--- config.mk ---
export PLATFORM = ihp-sg13g2
export DESIGN_NAME = intensity_writer_flat
export DESIGN_NICKNAME = d
export VERILOG_FILES = /design/src/rtl/intensity_writer_pkg.sv /design/src/rtl/intensity_writer_if.sv /design/src/rtl/intensity_writer_pct_to_code.sv /design/src/rtl/intensity_writer.sv /design/src/flat_wrapper.sv
export SDC_FILE = /design/constraint.sdc
export NUM_CORES = 1
export LEC_CHECK = 0
export BUFFER_PORTS_ARGS = -buffer_cell sg13g2_buf_2
export CAP_MARGIN = 20
export CELL_PAD_IN_SITES_DETAIL_PLACEMENT = 1
export CELL_PAD_IN_SITES_GLOBAL_PLACEMENT = 1
export CORE_MARGIN = 20
export CORE_UTILIZATION = 45
export CTS_CLUSTER_DIAMETER = 40
export DETAILED_ROUTE_END_ITERATION = 10
export GPL_TIMING_DRIVEN = 0
export PLACE_DENSITY = 0.9
export RECOVER_POWER = 100
export SLEW_MARGIN = 30
export SYNTH_ARGS = -nofsm -noshare
export SYNTH_HDL_FRONTEND = slang
export SYNTH_SLANG_ARGS = --single-unit
--- constraint.sdc ---
create_clock -name clk -period 2.2 [get_ports clk]
set_clock_uncertainty 0.15 [all_clocks]
set_input_delay 0.11 -clock clk [delete_from_list [all_inputs] [get_ports clk]]
set_output_delay 0.11 -clock clk [all_outputs]
set_load 0.01 [all_outputs]
--- src/rtl/intensity_writer_pkg.sv ---
// intensity_writer_pkg: shared types and constants for the digipot intensity writer.
package intensity_writer_pkg;

  typedef enum logic [2:0] {
    ST_IDLE,
    ST_LATCH,
    ST_ISSUE,
    ST_WAIT_START,
    ST_WAIT_DONE,
    ST_GAP
  } state_t;

  localparam int          PCT_MAX_DEF  = 100;
  localparam logic [15:0] SCALE_MUL    = 16'd325;
  localparam logic [15:0] SCALE_RND    = 16'd128;
  localparam int          SCALE_SHIFT  = 8;
  localparam logic [6:0]  DIGIPOT_ADDR = 7'h2F;

  // Saturate a percent request at the ceiling.
  function automatic logic [7:0] clamp_pct(input logic [7:0] pct, input logic [7:0] ceil);
    return (pct > ceil) ? ceil : pct;
  endfunction

endpackage

--- src/rtl/intensity_writer_if.sv ---
// intensity_writer_if: start/ready handshake toward the I2C controller.
// enable is a one-cycle start strobe carrying data/addr. The controller
// acknowledges the start by dropping ready and reports completion by
// raising ready again; a new start is only issued while ready is high.
interface intensity_writer_if;
  logic       enable;
  logic [7:0] data;
  logic [6:0] addr;
  logic       ready;

  modport master (output enable, output data, output addr, input ready);
  modport slave  (input enable, input data, input addr, output ready);
endinterface

--- src/rtl/intensity_writer_pct_to_code.sv ---
// pct_to_code: combinational clamp of a percent value and scale to a 7-bit wiper code.
module pct_to_code
  import intensity_writer_pkg::*;
#(
  parameter int PCT_MAX = PCT_MAX_DEF
) (
  input  logic [7:0] pct,
  output logic [6:0] code
);

  logic [7:0]  p;
  logic [15:0] prod;

  // Round-to-nearest of p * 127/100 using a 325/256 fixed-point factor.
  always_comb begin
    p    = clamp_pct(pct, 8'(PCT_MAX));
    prod = 16'(p) * SCALE_MUL + SCALE_RND;
    code = 7'(prod >> SCALE_SHIFT);
  end

endmodule

--- src/rtl/intensity_writer.sv ---
// intensity_writer: turns percent requests into single digipot writes over the
// I2C start/ready handshake, with latest-wins pending request, post-write gap,
// start timeout with retry, and a force_zero safety override.
// Build option: define INTENSITY_DEDUP_EN to skip writes whose code equals code_out.
module intensity_writer
  import intensity_writer_pkg::*;
#(
  parameter int PCT_MAX       = PCT_MAX_DEF,
  parameter int GAP_CYCLES    = 160,
  parameter int START_TIMEOUT = 1600
) (
  input  logic               clk,
  input  logic               reset_n,
  input  logic [7:0]         pct_in,
  input  logic               pct_valid,
  input  logic               force_zero,
  intensity_writer_if.master i2c,
  output logic               busy,
  output logic [6:0]         code_out,
  output logic               err,
  output state_t             state_dbg
);

  localparam logic [15:0] TMO_LAST = 16'(START_TIMEOUT - 1);
  localparam logic [15:0] GAP_LAST = 16'(GAP_CYCLES - 1);
  localparam logic [7:0]  PCT_CEIL = 8'(PCT_MAX);

  state_t      state_q, state_d;
  logic        pending_q;
  logic [7:0]  pend_pct_q;
  logic        fz_q;
  logic [15:0] cnt_q;
  logic [7:0]  data_q;
  logic [6:0]  code_q;
  logic        err_q;

  logic [6:0]  calc_code;
  logic [6:0]  latch_code;
  logic        fz_rise;
  logic        timeout_hit;
  logic        gap_done;
  logic        skip;

  pct_to_code #(.PCT_MAX(PCT_MAX)) u_scale (
    .pct  (pend_pct_q),
    .code (calc_code)
  );

  assign latch_code  = force_zero ? 7'd0 : calc_code;
  assign fz_rise     = force_zero & ~fz_q;
  // A falling ready takes priority over the timeout in the same cycle.
  assign timeout_hit = (state_q == ST_WAIT_START) && i2c.ready && (cnt_q == TMO_LAST);
  assign gap_done    = (state_q == ST_GAP) && (cnt_q == GAP_LAST);

`ifdef INTENSITY_DEDUP_EN
  assign skip = (latch_code == code_q) && !force_zero;
`else
  assign skip = 1'b0;
`endif

  // State register.
  always_ff @(posedge clk or negedge reset_n) begin
    if (!reset_n) state_q <= ST_IDLE;
    else          state_q <= state_d;
  end

  // Next-state logic.
  always_comb begin
    state_d = state_q;
    case (state_q)
      ST_IDLE:       if (pending_q && i2c.ready) state_d = ST_LATCH;
      ST_LATCH:      state_d = skip ? ST_IDLE : ST_ISSUE;
      ST_ISSUE:      state_d = ST_WAIT_START;
      ST_WAIT_START: begin
        if (!i2c.ready)       state_d = ST_WAIT_DONE;
        else if (timeout_hit) state_d = ST_GAP;
      end
      ST_WAIT_DONE:  if (i2c.ready) state_d = ST_GAP;
      ST_GAP:        if (gap_done) state_d = ST_IDLE;
      default:       state_d = ST_IDLE;
    endcase
  end

  // Moore outputs.
  always_comb begin
    i2c.enable = 1'b0;
    busy       = 1'b0;
    i2c.enable = (state_q == ST_ISSUE);
    busy       = (state_q != ST_IDLE) || pending_q;
  end

  // Request capture, timers, issued data and acknowledged code.
  // Later writes to pending_q override earlier ones: a strobe or force_zero
  // edge in the LATCH cycle stays pending for the next transaction.
  always_ff @(posedge clk or negedge reset_n) begin
    if (!reset_n) begin
      pending_q  <= 1'b0;
      pend_pct_q <= '0;
      fz_q       <= 1'b0;
      cnt_q      <= '0;
      data_q     <= '0;
      code_q     <= '0;
      err_q      <= 1'b0;
    end else begin
      fz_q  <= force_zero;
      err_q <= timeout_hit;
      if (state_q != state_d)
        cnt_q <= '0;
      else if (state_q == ST_WAIT_START || state_q == ST_GAP)
        cnt_q <= cnt_q + 16'd1;
      if (state_q == ST_LATCH) begin
        pending_q <= 1'b0;
        data_q    <= {1'b0, latch_code};
      end
      if (timeout_hit) pending_q <= 1'b1;
      if (pct_valid) begin
        pending_q  <= 1'b1;
        pend_pct_q <= clamp_pct(pct_in, PCT_CEIL);
      end
      if (fz_rise) begin
        pending_q  <= 1'b1;
        pend_pct_q <= '0;
      end
      if (state_q == ST_WAIT_DONE && i2c.ready) code_q <= data_q[6:0];
    end
  end

  assign i2c.data  = data_q;
  assign i2c.addr  = DIGIPOT_ADDR;
  assign code_out  = code_q;
  assign err       = err_q;
  assign state_dbg = state_q;

endmodule

--- src/flat_wrapper.sv ---
// flat-port wrapper written by rule: the top's interface ports become plain ports
module intensity_writer_flat import intensity_writer_pkg::*;
#(
  parameter int PCT_MAX       = PCT_MAX_DEF,
  parameter int GAP_CYCLES    = 160,
  parameter int START_TIMEOUT = 1600
)
  (clk, reset_n, pct_in, pct_valid, force_zero, busy, code_out, err, state_dbg, i2c_enable, i2c_data, i2c_addr, i2c_ready);
  intensity_writer_if i2c_i ();
  input  logic clk;
  input  logic reset_n;
  input  logic [7:0] pct_in;
  input  logic pct_valid;
  input  logic force_zero;
  output logic busy;
  output logic [6:0] code_out;
  output logic err;
  output state_t state_dbg;
  output wire logic [$bits(i2c_i.enable)-1:0] i2c_enable;
  output wire logic [$bits(i2c_i.data)-1:0] i2c_data;
  output wire logic [$bits(i2c_i.addr)-1:0] i2c_addr;
  input wire logic [$bits(i2c_i.ready)-1:0] i2c_ready;
  assign i2c_enable = i2c_i.enable;
  assign i2c_data = i2c_i.data;
  assign i2c_addr = i2c_i.addr;
  assign i2c_i.ready = i2c_ready;
  intensity_writer #(.PCT_MAX(PCT_MAX), .GAP_CYCLES(GAP_CYCLES), .START_TIMEOUT(START_TIMEOUT)) u_core (.clk(clk), .reset_n(reset_n), .pct_in(pct_in), .pct_valid(pct_valid), .force_zero(force_zero), .i2c(i2c_i), .busy(busy), .code_out(code_out), .err(err), .state_dbg(state_dbg));
endmodule
==> flow_summary.json, run 1 <==
{
  "status": "finished, final reports clean",
  "fin_cells": 484,
  "crit_required_ns": 2.15,
  "final_layout_size_suffix_gt1_frac": 0.0661,
  "vdd_drop_max_uv": 4700,
  "finalSetupViolCount": 0,
  "dr.pass1.iters": 4,
  "grt_overflow_total": 0,
  "dp.cells": 453,
  "fmaxAchievable_ghz": 0.470,
  "antenna_found_initial": 0,
  "routabilityCongestion": 0.502,
  "core-area_um2": 11600,
  "grt.total_usage": 0.0806,
  "timing.rr.end": "u_core.i2c.data[4]",
  "cts_max_level": 3,
  "hp-start": "pct_in[7]",
  "p_per_area_nw_per_um2": 388,
  "row_count": 28,
  "syn_area_per_cell_um2": 14.1,
  "period_share": 0.967,
  "hold_violations": 0,
  "yosysTopAreaCell": "dfrbpq_1",
  "dr.first_iter.drc_count": 178,
  "yosysWarnings": 1,
  "die_w_um": 150,
  "drc_errors": 0,
  "hold_end": "u_core.pend_pct_q[3]",
  "die_area_um2": 22600,
  "holdCritPathClass": "input port to flop",
  "drv_slew": 0,
  "synth-seq-cells": 43,
  "post_synth_num_cell_types": 37,
  "avgRoutedWirePerCell_um": 26.6,
  "well_tap_count": 0,
  "power_leakage_nw": 305,
  "fin_tns_setup_ns": 0,
  "slew-limit-headroom": 0.889,
  "die_h_um": 150,
  "rsz0062_at_grt": "true",
  "grt_pass1_wl_um": 20700,
  "cp-start-kind": "flop",
  "numCtsBuffers": 9,
  "synthTopCellsByArea": "dfrbpq_1 38%, nor2_1 6.1%, o21ai_1 5.6%",
  "crit_arrival_ns": 2.08,
  "clk_path_buf_depth": 2,
  "synth_top_area_frac": 0.384,
  "synth_ff_type": "dfrbpq_1",
  "antenna_cells": 0,
  "dr_wl_metal4_um": 480,
  "period_minus_slack_ns": 2.13,
  "via_per_inst": 6.28,
  "cts-root-buf": "buf_4",
  "clk_pin_slew_ns": 0.05,
  "syn_area_um2": 5480,
  "holdPathStages": 5,
  "final_nets": 494,
  "synth_common_cells": "46 x nor2_1, 43 x dfrbpq_1, 34 x o21ai_1",
  "maxCapViolations": 0,
  "worstRegToRegCells": 13,
  "insertion_delay_ns": 0.23,
  "yosysSeqAreaShare": 0.384,
  "setup_ws_ns": 0.0722,
  "cp-end-kind": "flop",
  "clock-sinks": 43,
  "grt_pass1_vias": 3173,
  "crit_fanout": 8,
  "worst_pin_slew_ns": 0.277,
  "routed_wirelength_um": 12900,
  "metal3_length_um": 5460,
  "syn_to_final_growth_pct": 16.1,
  "cts_tree": "built",
  "num_vias": 3040,
  "drv_fanout": 0,
  "portBuffers": 32,
  "dp_slack_ns": 0.141,
  "critPathKind": "flop to flop",
  "rr_startpoint": "u_core.pend_pct_q[4]",
  "grt_start_max_net_pins": 9,
  "synth_most_common_cell": "nor2_1",
  "ant_nets": 0,
  "r2r_slack_ns": 0.07,
  "hpwlAfterDp_um": 10300,
  "pin_count": 41,
  "drt-metal2-wl_um": 6940,
  "start_util": 0.471,
  "synthCells": 388
}
==> layout by cell type, fill, tap and decap left out, drive strengths merged, types with 4 or more instances in the layout <==
| master | instances |
|---|---|
| a22oi | 13 |
| nor4 | 4 |
| dfrbpq | 43 |
| nand3 | 15 |
| nand2b | 10 |
| mux2 | 10 |
| a221oi | 6 |
| nand2 | 32 |
| inv | 26 |
| tiehi | 5 |
| a21o | 11 |
| buf | 101 |
| nor2 | 47 |
| o21ai | 34 |
| or2 | 5 |
| xor2 | 14 |
| nor3 | 12 |
| nand4 | 5 |
| dlygate4sd3 | 14 |
| a21oi | 23 |
| nor2b | 9 |
| xnor2 | 12 |
| and2 | 14 |
| and4 | 7 |
==> worst max-delay path, stage by stage, from the launching register on <==
cell	delay [ns]
dfrbpq_1	0.19
buf_8	0.09
buf_8	0.07
buf_1	0.19
buf_1	0.17
buf_1	0.20
nand2b_1	0.12
o21ai_1	0.08
a221oi_1	0.24
and2_1	0.16
nor2_1	0.05
a21oi_1	0.11
nand2b_1	0.08
o21ai_1	0.10
==> layer usage <==
layer   part of all wire  track usage
Metal3              0.42        0.118
Metal5                 0            0
Metal2              0.54        0.213
Metal4             0.037      0.00310
==> where the power goes <==
part | total, W | switching [W] | internal, W
Clock | 0.000343 | 0.000185 | 0.000157
Combinational | 0.000798 | 0.000470 | 0.000328
Sequential | 0.00133 | 0.0000729 | 0.00126
==> worst max path at each step <==
| stage | slack, ns | endpoint | depth (start not counted) | startpoint |
|---|---|---|---|---|
| after floorplan | 0.57 | u_core.cnt_q[15] | 8 | u_core.state_dbg[2] |
| after global placement | 0.40 | u_core.i2c.data[2] | 9 | u_core.pend_pct_q[0] |
| after detailed placement | 0.14 | u_core.i2c.data[4] | 13 | u_core.pend_pct_q[4] |
| after CTS | 0.13 | u_core.i2c.data[4] | 13 | u_core.pend_pct_q[4] |
| after global routing | -0.007 | u_core.i2c.data[4] | 13 | u_core.pend_pct_q[4] |
| final | 0.07 | u_core.i2c.data[4] | 13 | u_core.pend_pct_q[4] |
==> cell type report <==
class / instances / area (um^2)
Inverter: 21 / 114
Multi-Input combinational cell: 292 / 2950
Clock inverter: 5 / 27.2
Clock buffer: 9 / 131
Sequential cell: 43 / 2110
Fill cell: 853 / 5270
Timing Repair Buffer: 76 / 697
Tie cell: 8 / 58.1
Buffer: 30 / 283
==> flip-flops by register name, indices dropped and copies added, names as in the netlist <==
name / flops
u_core.pend_pct_q: 7
u_core.fz_q: 1
u_core.state_dbg: 3
u_core.pending_q: 1
u_core.cnt_q: 16
u_core.code_out: 7
u_core.i2c.data: 7
u_core.err: 1
==> metrics by stage <==
step                      instance area (um^2)  hold slack [ns]   util  total power [W]
after floorplan                           5530         -0.00777      -          0.00184
after global placement                    5820            0.120  0.500          0.00208
after detailed placement                  6010            0.120  0.517          0.00216
after CTS                                 6400           0.0895  0.550          0.00252
after global routing                      6370            0.117  0.547          0.00261
final                                     6370            0.101  0.547          0.00247
==> cell families after synthesis <==
kind of cell | synth area share
AOI/OAI and AO/OA | 0.162
DFF | 0.384
buffers and inverters | 0.0761
muxes | 0.0331
xor gates and xnor gates | 0.0688
other | 0.00265
and+or+nand+nor | 0.273
==> timing repair <==
action / 4_1_cts / 5_1_grt
endpoints found under the setup margin: 0 / 5
setup buffers: 0 / 3
gates resized for setup: 0 / 2
hold buffers: 14 / 0
hold endpoints to repair: 9 / 0
(Power assumes the default switching activity.)
==> run 2, diff against run 1 <==
--- a/config.mk
+++ b/config.mk
@@ -13,8 +13,7 @@
 export CORE_UTILIZATION = 45
 export CTS_CLUSTER_DIAMETER = 40
 export DETAILED_ROUTE_END_ITERATION = 10
-export GPL_TIMING_DRIVEN = 0
-export PLACE_DENSITY = 0.9
+export PLACE_DENSITY = 0.82
 export RECOVER_POWER = 100
 export SLEW_MARGIN = 30
 export SYNTH_ARGS = -nofsm -noshare
==> run 2 against run 1 <==
  * Cell count is 4.3% lower
  * Cell area fell by 3.5%
  * Clock power down 1%
  * Die area did not move
  * Critical path depth decreased by 3
  * Sequential share of layout area rose by 1.2 points
  * Non-clock buffer count is 21 lower
==> flow_summary.json, run 2 (synthesized netlist as in run 1, its figures left out) <==
{
  "cpLargestDelayFamily": "compound AO/OA/AOI/OAI gates",
  "start_util": 0.471,
  "die_w_um": 150,
  "use_metal4": 0,
  "dr_wl_metal4_um": 200,
  "antenna_cells": 0,
  "row_count": 28,
  "grt_start_max_net_pins": 9,
  "critical_path.startpoint": "u_core.pend_pct_q[4]",
  "via_per_inst": 6.21,
  "period_share": 0.889,
  "critPathBufInv": 2,
  "hold_violations": 0,
  "rsz0062_at_grt": "false",
  "well_tap_count": 0,
  "cts_tree": "built",
  "die_area_um2": 22600,
  "worstPathCellList": "buf_1 -> buf_1 -> nor4_1 -> mux2_1 -> a21oi_1 -> nand3_1 -> a221oi_1 -> o21ai_1 -> and2_1 -> o21ai_1",
  "status": "finished, final reports clean",
  "metal3_usage": 0.116,
  "die_h_um": 150,
  "num_vias": 2876,
  "grt.total_usage": 0.0706,
  "final_layout_size_suffix_gt1_frac": 0.0475,
  "power_w": 0.00239,
  "drc_errors": 0,
  "worst_pin_slew_ns": 0.399,
  "cp_num_cells": 10,
  "numCtsBuffers": 9,
  "slew-limit-headroom": 0.841,
  "portBuffers": 32,
  "finalSetupViolCount": 0,
  "cp-start-kind": "flop",
  "cpPeakStageDelay_ns": 0.27,
  "maxCapViolations": 0,
  "drt-metal2-wl_um": 5920,
  "routabilityCongestion": 0.491,
  "drv_slew": 0,
  "cts_max_level": 3,
  "p_per_area_nw_per_um2": 389,
  "cts_setup_buffers": 0,
  "grt_pass1_wl_um": 18400,
  "ant_nets": 0,
  "syn_to_final_growth_pct": 12.1,
  "period_minus_slack_ns": 1.96,
  "pin_count": 41,
  "holdCritPathClass": "input port to flop",
  "routed_wirelength_um": 11400,
  "drv_fanout": 0,
  "largest_register": "u_core.cnt_q",
  "cp-end-kind": "flop",
  "final_cell_mix": "60 x buf_1, 46 x nor2_1, 43 x dfrbpq_1",
  "critPathSlowestCell": "a221oi_1",
  "grt.busiest_layer": "Metal2",
  "largest_reg_flops": 16,
  "clk_path_buf_depth": 2,
  "clk_pin_slew_ns": 0.05,
  "holdPathStages": 5,
  "grt_overflow_total": 0,
  "dr.pass1.iters": 4,
  "final_nets": 473,
  "insertion_delay_ns": 0.23,
  "power_leakage_nw": 321,
  "rr_startpoint": "u_core.pend_pct_q[4]",
  "cts-root-buf": "buf_4",
  "core-area_um2": 11600,
  "final_common_cell": "buf_1",
  "hpwlAfterDp_um": 9030,
  "antenna_found_initial": 0,
  "crit_arrival_ns": 1.91,
  "avgRoutedWirePerCell_um": 24.7,
  "metal3_length_um": 5310,
  "grt_pass1_vias": 2987,
  "vdd_drop_max_uv": 3930,
  "hp-start": "pct_in[7]",
  "critPathKind": "flop to flop",
  "clock-sinks": 43,
  "dr.first_iter.drc_count": 121,
  "metal2_usage": 0.173,
  "fmaxAchievable_ghz": 0.511,
  "crit_required_ns": 2.16,
  "worstRegToRegCells": 10,
  "crit_fanout": 8,
  "fin_tns_setup_ns": 0
}
==> run 2: cell types whose count changed in the layout (fill, tap and decap cells not counted), sizes merged <==
cell and change:
buf -22, dlygate4sd3 +1
==> run 2: path summary, 6_finish.rpt <==
path / endpoint / slack [ns]
max: u_core.i2c.data[3] / 0.24
min: u_core.pend_pct_q[3] / 0.1
max reg2reg: u_core.i2c.data[3] / 0.24
min reg2reg: u_core.i2c.data[3] / 0.15
max in group asynchronous: u_core.pend_pct_q[5] / 0.97
min in group asynchronous: u_core.state_dbg[1] / 0.38
==> run 2: final cells by class <==
| type | instances | area (um^2) |
|---|---|---|
| fill | 856 | 5490 |
| multi-input combinational | 292 | 2940 |
| tie | 8 | 58.1 |
| inverter | 21 | 114 |
| clock inverter | 5 | 27.2 |
| timing repair buffer | 85 | 771 |
| sequential | 43 | 2110 |
| clock buffer | 9 | 131 |
==> run 2: through the flow <==
step           hold WS (ns)  area, um^2  utilization  setup slack [ns]  cells
4_1_cts              0.0899        6200        0.533             0.309    463
6_report             0.0996        6150        0.528             0.244    463
5_1_grt               0.117        6150        0.528            0.0872    463
3_5_place_dp          0.119        5800        0.498             0.333    434
3_3_place_gp          0.117        5800        0.498             0.373    434
2_1_floorplan      -0.00777        5530            -             0.572    394
==> run 2: what timing repair did <==
| action | CTS | global route |
|---|---|---|
| hold buffers | 15 | 0 |
| hold endpoints to repair | 12 | 0 |
| gates resized for setup | 0 | 0 |
==> run 2: report_power, final <==
group / internal (W) / switching [W]
Sequential: 0.00126 / 0.0000751
Clock: 0.000157 / 0.000181
Combinational: 0.000289 / 0.000427
==> run 2: worst register-to-register path: cells and delay by family (launching register included) <==
family	cells	stage delay, ns
flops	1	0.21
buf+inv	2	0.36
compound gates	4	0.59
simple gates	3	0.38
mux	1	0.14
==> run 2: per-layer routing <==
layer   vias to the layer above  share of wire
Metal5                        -              0
Metal4                        0          0.018
Metal3                       31           0.46
Metal2                     1342           0.52
Metal1                     1503              -
==> run 3, diff against run 2 <==
--- a/config.mk
+++ b/config.mk
@@ -13,9 +13,10 @@
 export CORE_UTILIZATION = 45
 export CTS_CLUSTER_DIAMETER = 40
 export DETAILED_ROUTE_END_ITERATION = 10
-export PLACE_DENSITY = 0.82
+export PLACE_DENSITY = 0.81
 export RECOVER_POWER = 100
 export SLEW_MARGIN = 30
 export SYNTH_ARGS = -nofsm -noshare
 export SYNTH_HDL_FRONTEND = slang
+export SYNTH_HIERARCHICAL = 1
 export SYNTH_SLANG_ARGS = --single-unit
==> constraint.sdc (replaced) <==
create_clock -name clk -period 2.2 [get_ports clk]
set_clock_uncertainty 0.15 [all_clocks]
set_input_delay 0.22 -clock clk [delete_from_list [all_inputs] [get_ports clk]]
set_output_delay 0.22 -clock clk [all_outputs]
set_load 0.01 [all_outputs]
==> run 3 against run 2 <==
  * Sequential cell count did not move
  * Total power rose by 6.5%
  * Combinational power up 18%
  * Setup slack got worse by 0.11 ns
  * Non-clock buffer count down 1
  * Count of clock-buffer cells in the layout unchanged
  * Register-to-register slack lost 0.11 ns
  * Global-route usage is 0.41 points higher
  * Cell area up 6.8%
  * Die area grew 8.2%
==> flow_summary.json, run 3 <==
{
  "status": "finished, final reports clean",
  "clk_pin_slew_ns": 0.05,
  "syn_to_final_growth_pct": 7.68,
  "holdCritPathClass": "input port to flop",
  "die_area_um2": 24500,
  "yosysWarnings": 5,
  "period_share": 0.937,
  "grt_overflow_total": 0,
  "crit_fanout": 8,
  "num_vias": 3297,
  "numCtsBuffers": 9,
  "slew-limit-headroom": 0.818,
  "dpl_cell_area_um2": 6350,
  "die_w_um": 156,
  "synthTopCellsByArea": "dfrbpq_1 35%, o21ai_1 6.1%, mux2_1 5.7%",
  "synth_ff_type": "dfrbpq_1",
  "period_minus_slack_ns": 2.06,
  "cp_common_cell": "o21ai_1",
  "vdd_drop_max_uv": 5130,
  "synth-seq-cells": 43,
  "drv_fanout": 0,
  "grt_pass1_wl_um": 21400,
  "synth_top_area_frac": 0.345,
  "maxCapViolations": 0,
  "dp.cells": 468,
  "antenna_found_initial": 0,
  "fmaxAchievable_ghz": 0.485,
  "grt_start_max_net_pins": 18,
  "start_util": 0.463,
  "synth_common_cells": "43 x dfrbpq_1, 41 x o21ai_1, 30 x nand2_1",
  "core-area_um2": 13200,
  "worst_pin_slew_ns": 0.457,
  "critPathSlowestCell": "dfrbpq_1",
  "cts_tree": "built",
  "critPathKind": "flop to flop",
  "die_h_um": 156,
  "drv_slew": 0,
  "cp-end-kind": "flop",
  "cts_max_level": 3,
  "power.switching_w": 0.000765,
  "grt_pass1_vias": 3442,
  "final_cell_mix": "70 x buf_1, 43 x dfrbpq_1, 41 x o21ai_1",
  "synthCells": 422,
  "well_tap_count": 0,
  "worstPathCellList": "buf_2 -> o21ai_1 -> o21ai_1 -> or2_1 -> nand4_1 -> nand4_1 -> buf_1 -> buf_1 -> xnor2_1 -> a22oi_1 -> o21ai_1 -> nor2b_1 -> mux2_1",
  "insertion_delay_ns": 0.24,
  "antenna_cells": 0,
  "routabilityCongestion": 0.551,
  "cpPeakStageDelay_ns": 0.28,
  "clock-sinks": 43,
  "clockPowerShare": 0.137,
  "dr.pass1.iters": 4,
  "post_synth_num_cell_types": 36,
  "p_seq_frac": 0.531,
  "final_layout_size_suffix_gt1_frac": 0.0673,
  "fin_cells": 490,
  "p_comb_frac": 0.332,
  "largest_register": "u_core/cnt_q",
  "yosysTopAreaCell": "dfrbpq_1",
  "grt.total_usage": 0.0747,
  "drc_errors": 0,
  "portBuffers": 32,
  "syn_area_um2": 6100,
  "rsz0062_at_grt": "true",
  "cts-root-buf": "buf_4",
  "hpwlAfterDp_um": 10300,
  "clk_path_buf_depth": 2,
  "finalSetupViolCount": 0,
  "crit_arrival_ns": 2.03,
  "hold_violations": 0,
  "cp-start-kind": "flop",
  "crit_required_ns": 2.16,
  "p_sw_frac": 0.301,
  "avgRoutedWirePerCell_um": 27.3,
  "final_nets": 500,
  "via_per_inst": 6.73,
  "p_int_w": 0.00178,
  "p_per_area_nw_per_um2": 388,
  "final_area_um2": 6570,
  "power_leakage_nw": 385,
  "synth_most_common_cell": "dfrbpq_1",
  "dr.first_iter.drc_count": 214,
  "syn_area_per_cell_um2": 14.5,
  "ant_nets": 0,
  "cpLargestDelayFamily": "simple AND/OR/NAND/NOR gates",
  "yosysSeqAreaShare": 0.345,
  "largest_reg_flops": 16,
  "routed_wirelength_um": 13400,
  "critPathBufInv": 3,
  "final_common_cell": "buf_1",
  "row_count": 30,
  "pin_count": 41
}
run 3: logic make-up after synthesis:
| logic type | after synthesis | share of synthesized area |
|---|---|---|
| xor gates and xnor gates | 20 | 0.0476 |
| buffers and inverters | 54 | 0.0818 |
| AOI/OAI and AO/OA | 99 | 0.176 |
| muxes | 19 | 0.0565 |
| and+or+nand+nor | 185 | 0.290 |
| DFF | 43 | 0.345 |
| other | 2 | 0.00238 |
run 3: worst paths after layout:
kind | startpoint | to | slack, ns | cells after the start
setup reg to reg | u_core/pend_pct_q[5] | u_core/i2c.data[1] | 0.14 | 13
hold / removal | pct_in[3] | u_core/pend_pct_q[3] | 0.02 | 2
hold reg to reg | u_core/code_out[4] | u_core/code_out[4] | 0.17 | 1
min in group asynchronous | reset_n | u_core/cnt_q[1] | 0.42 | 2
setup / recovery | u_core/pend_pct_q[5] | u_core/i2c.data[1] | 0.14 | 13
max in group asynchronous | reset_n | u_core/pend_pct_q[1] | 0.93 | 4
run 3: final cells by class:
type	instances	area, um^2
Timing Repair Buffer	84	650
Inverter	17	92.5
Tie cell	9	65.3
Sequential cell	43	2110
Multi-Input combinational cell	323	3490
Clock inverter	5	27.2
Clock buffer	9	131
Fill cell	957	6610
run 3: metrics by stage:
stage / utilization / hold WS, ns / power (W) / worst slack (ns) / setup TNS [ns]
after floorplan: - / 0.102 / 0.00196 / 0.432 / 0
after global placement: 0.482 / 0.157 / 0.00221 / 0.0991 / 0
after detailed placement: 0.482 / 0.160 / 0.00223 / 0.0728 / 0
after CTS: 0.494 / 0.00841 / 0.00258 / 0.0623 / 0
after global routing: 0.498 / 0.00512 / 0.00269 / -0.0365 / -0.0587
final: 0.498 / 0.0246 / 0.00255 / 0.138 / 0
run 3: worst register-to-register path, delay by kind of cell (launching register included):
| family | cells | stage delay, ns |
|---|---|---|
| xor+xnor | 1 | 0.12 |
| mux | 1 | 0.10 |
| compound gates | 4 | 0.41 |
| flops | 1 | 0.28 |
| simple gates | 4 | 0.46 |
| buf+inv | 3 | 0.44 |
run 3: power by group through the flow:
stage	registers [W]	logic, W	clock network (W)
floorplan	0.00138	0.000583	0
global placement	0.00137	0.000840	0
detailed placement	0.00137	0.000860	0
CTS	0.00136	0.000865	0.000357
global route	0.00137	0.000938	0.000388
finish	0.00135	0.000845	0.000348
run 3: timing repair:
action                     in CTS  in global routing
hold endpoints to repair        0                  3
hold buffers                    0                  2
resized for setup               0                  5
setup buffers                   0                  6
setup endpoints to repair       0                  5
run 3: layer usage:
metal   track usage  routed length (um)
Metal5            0                   0
Metal4      0.00114                 307
Metal3        0.122                6100
Metal2        0.183                6980
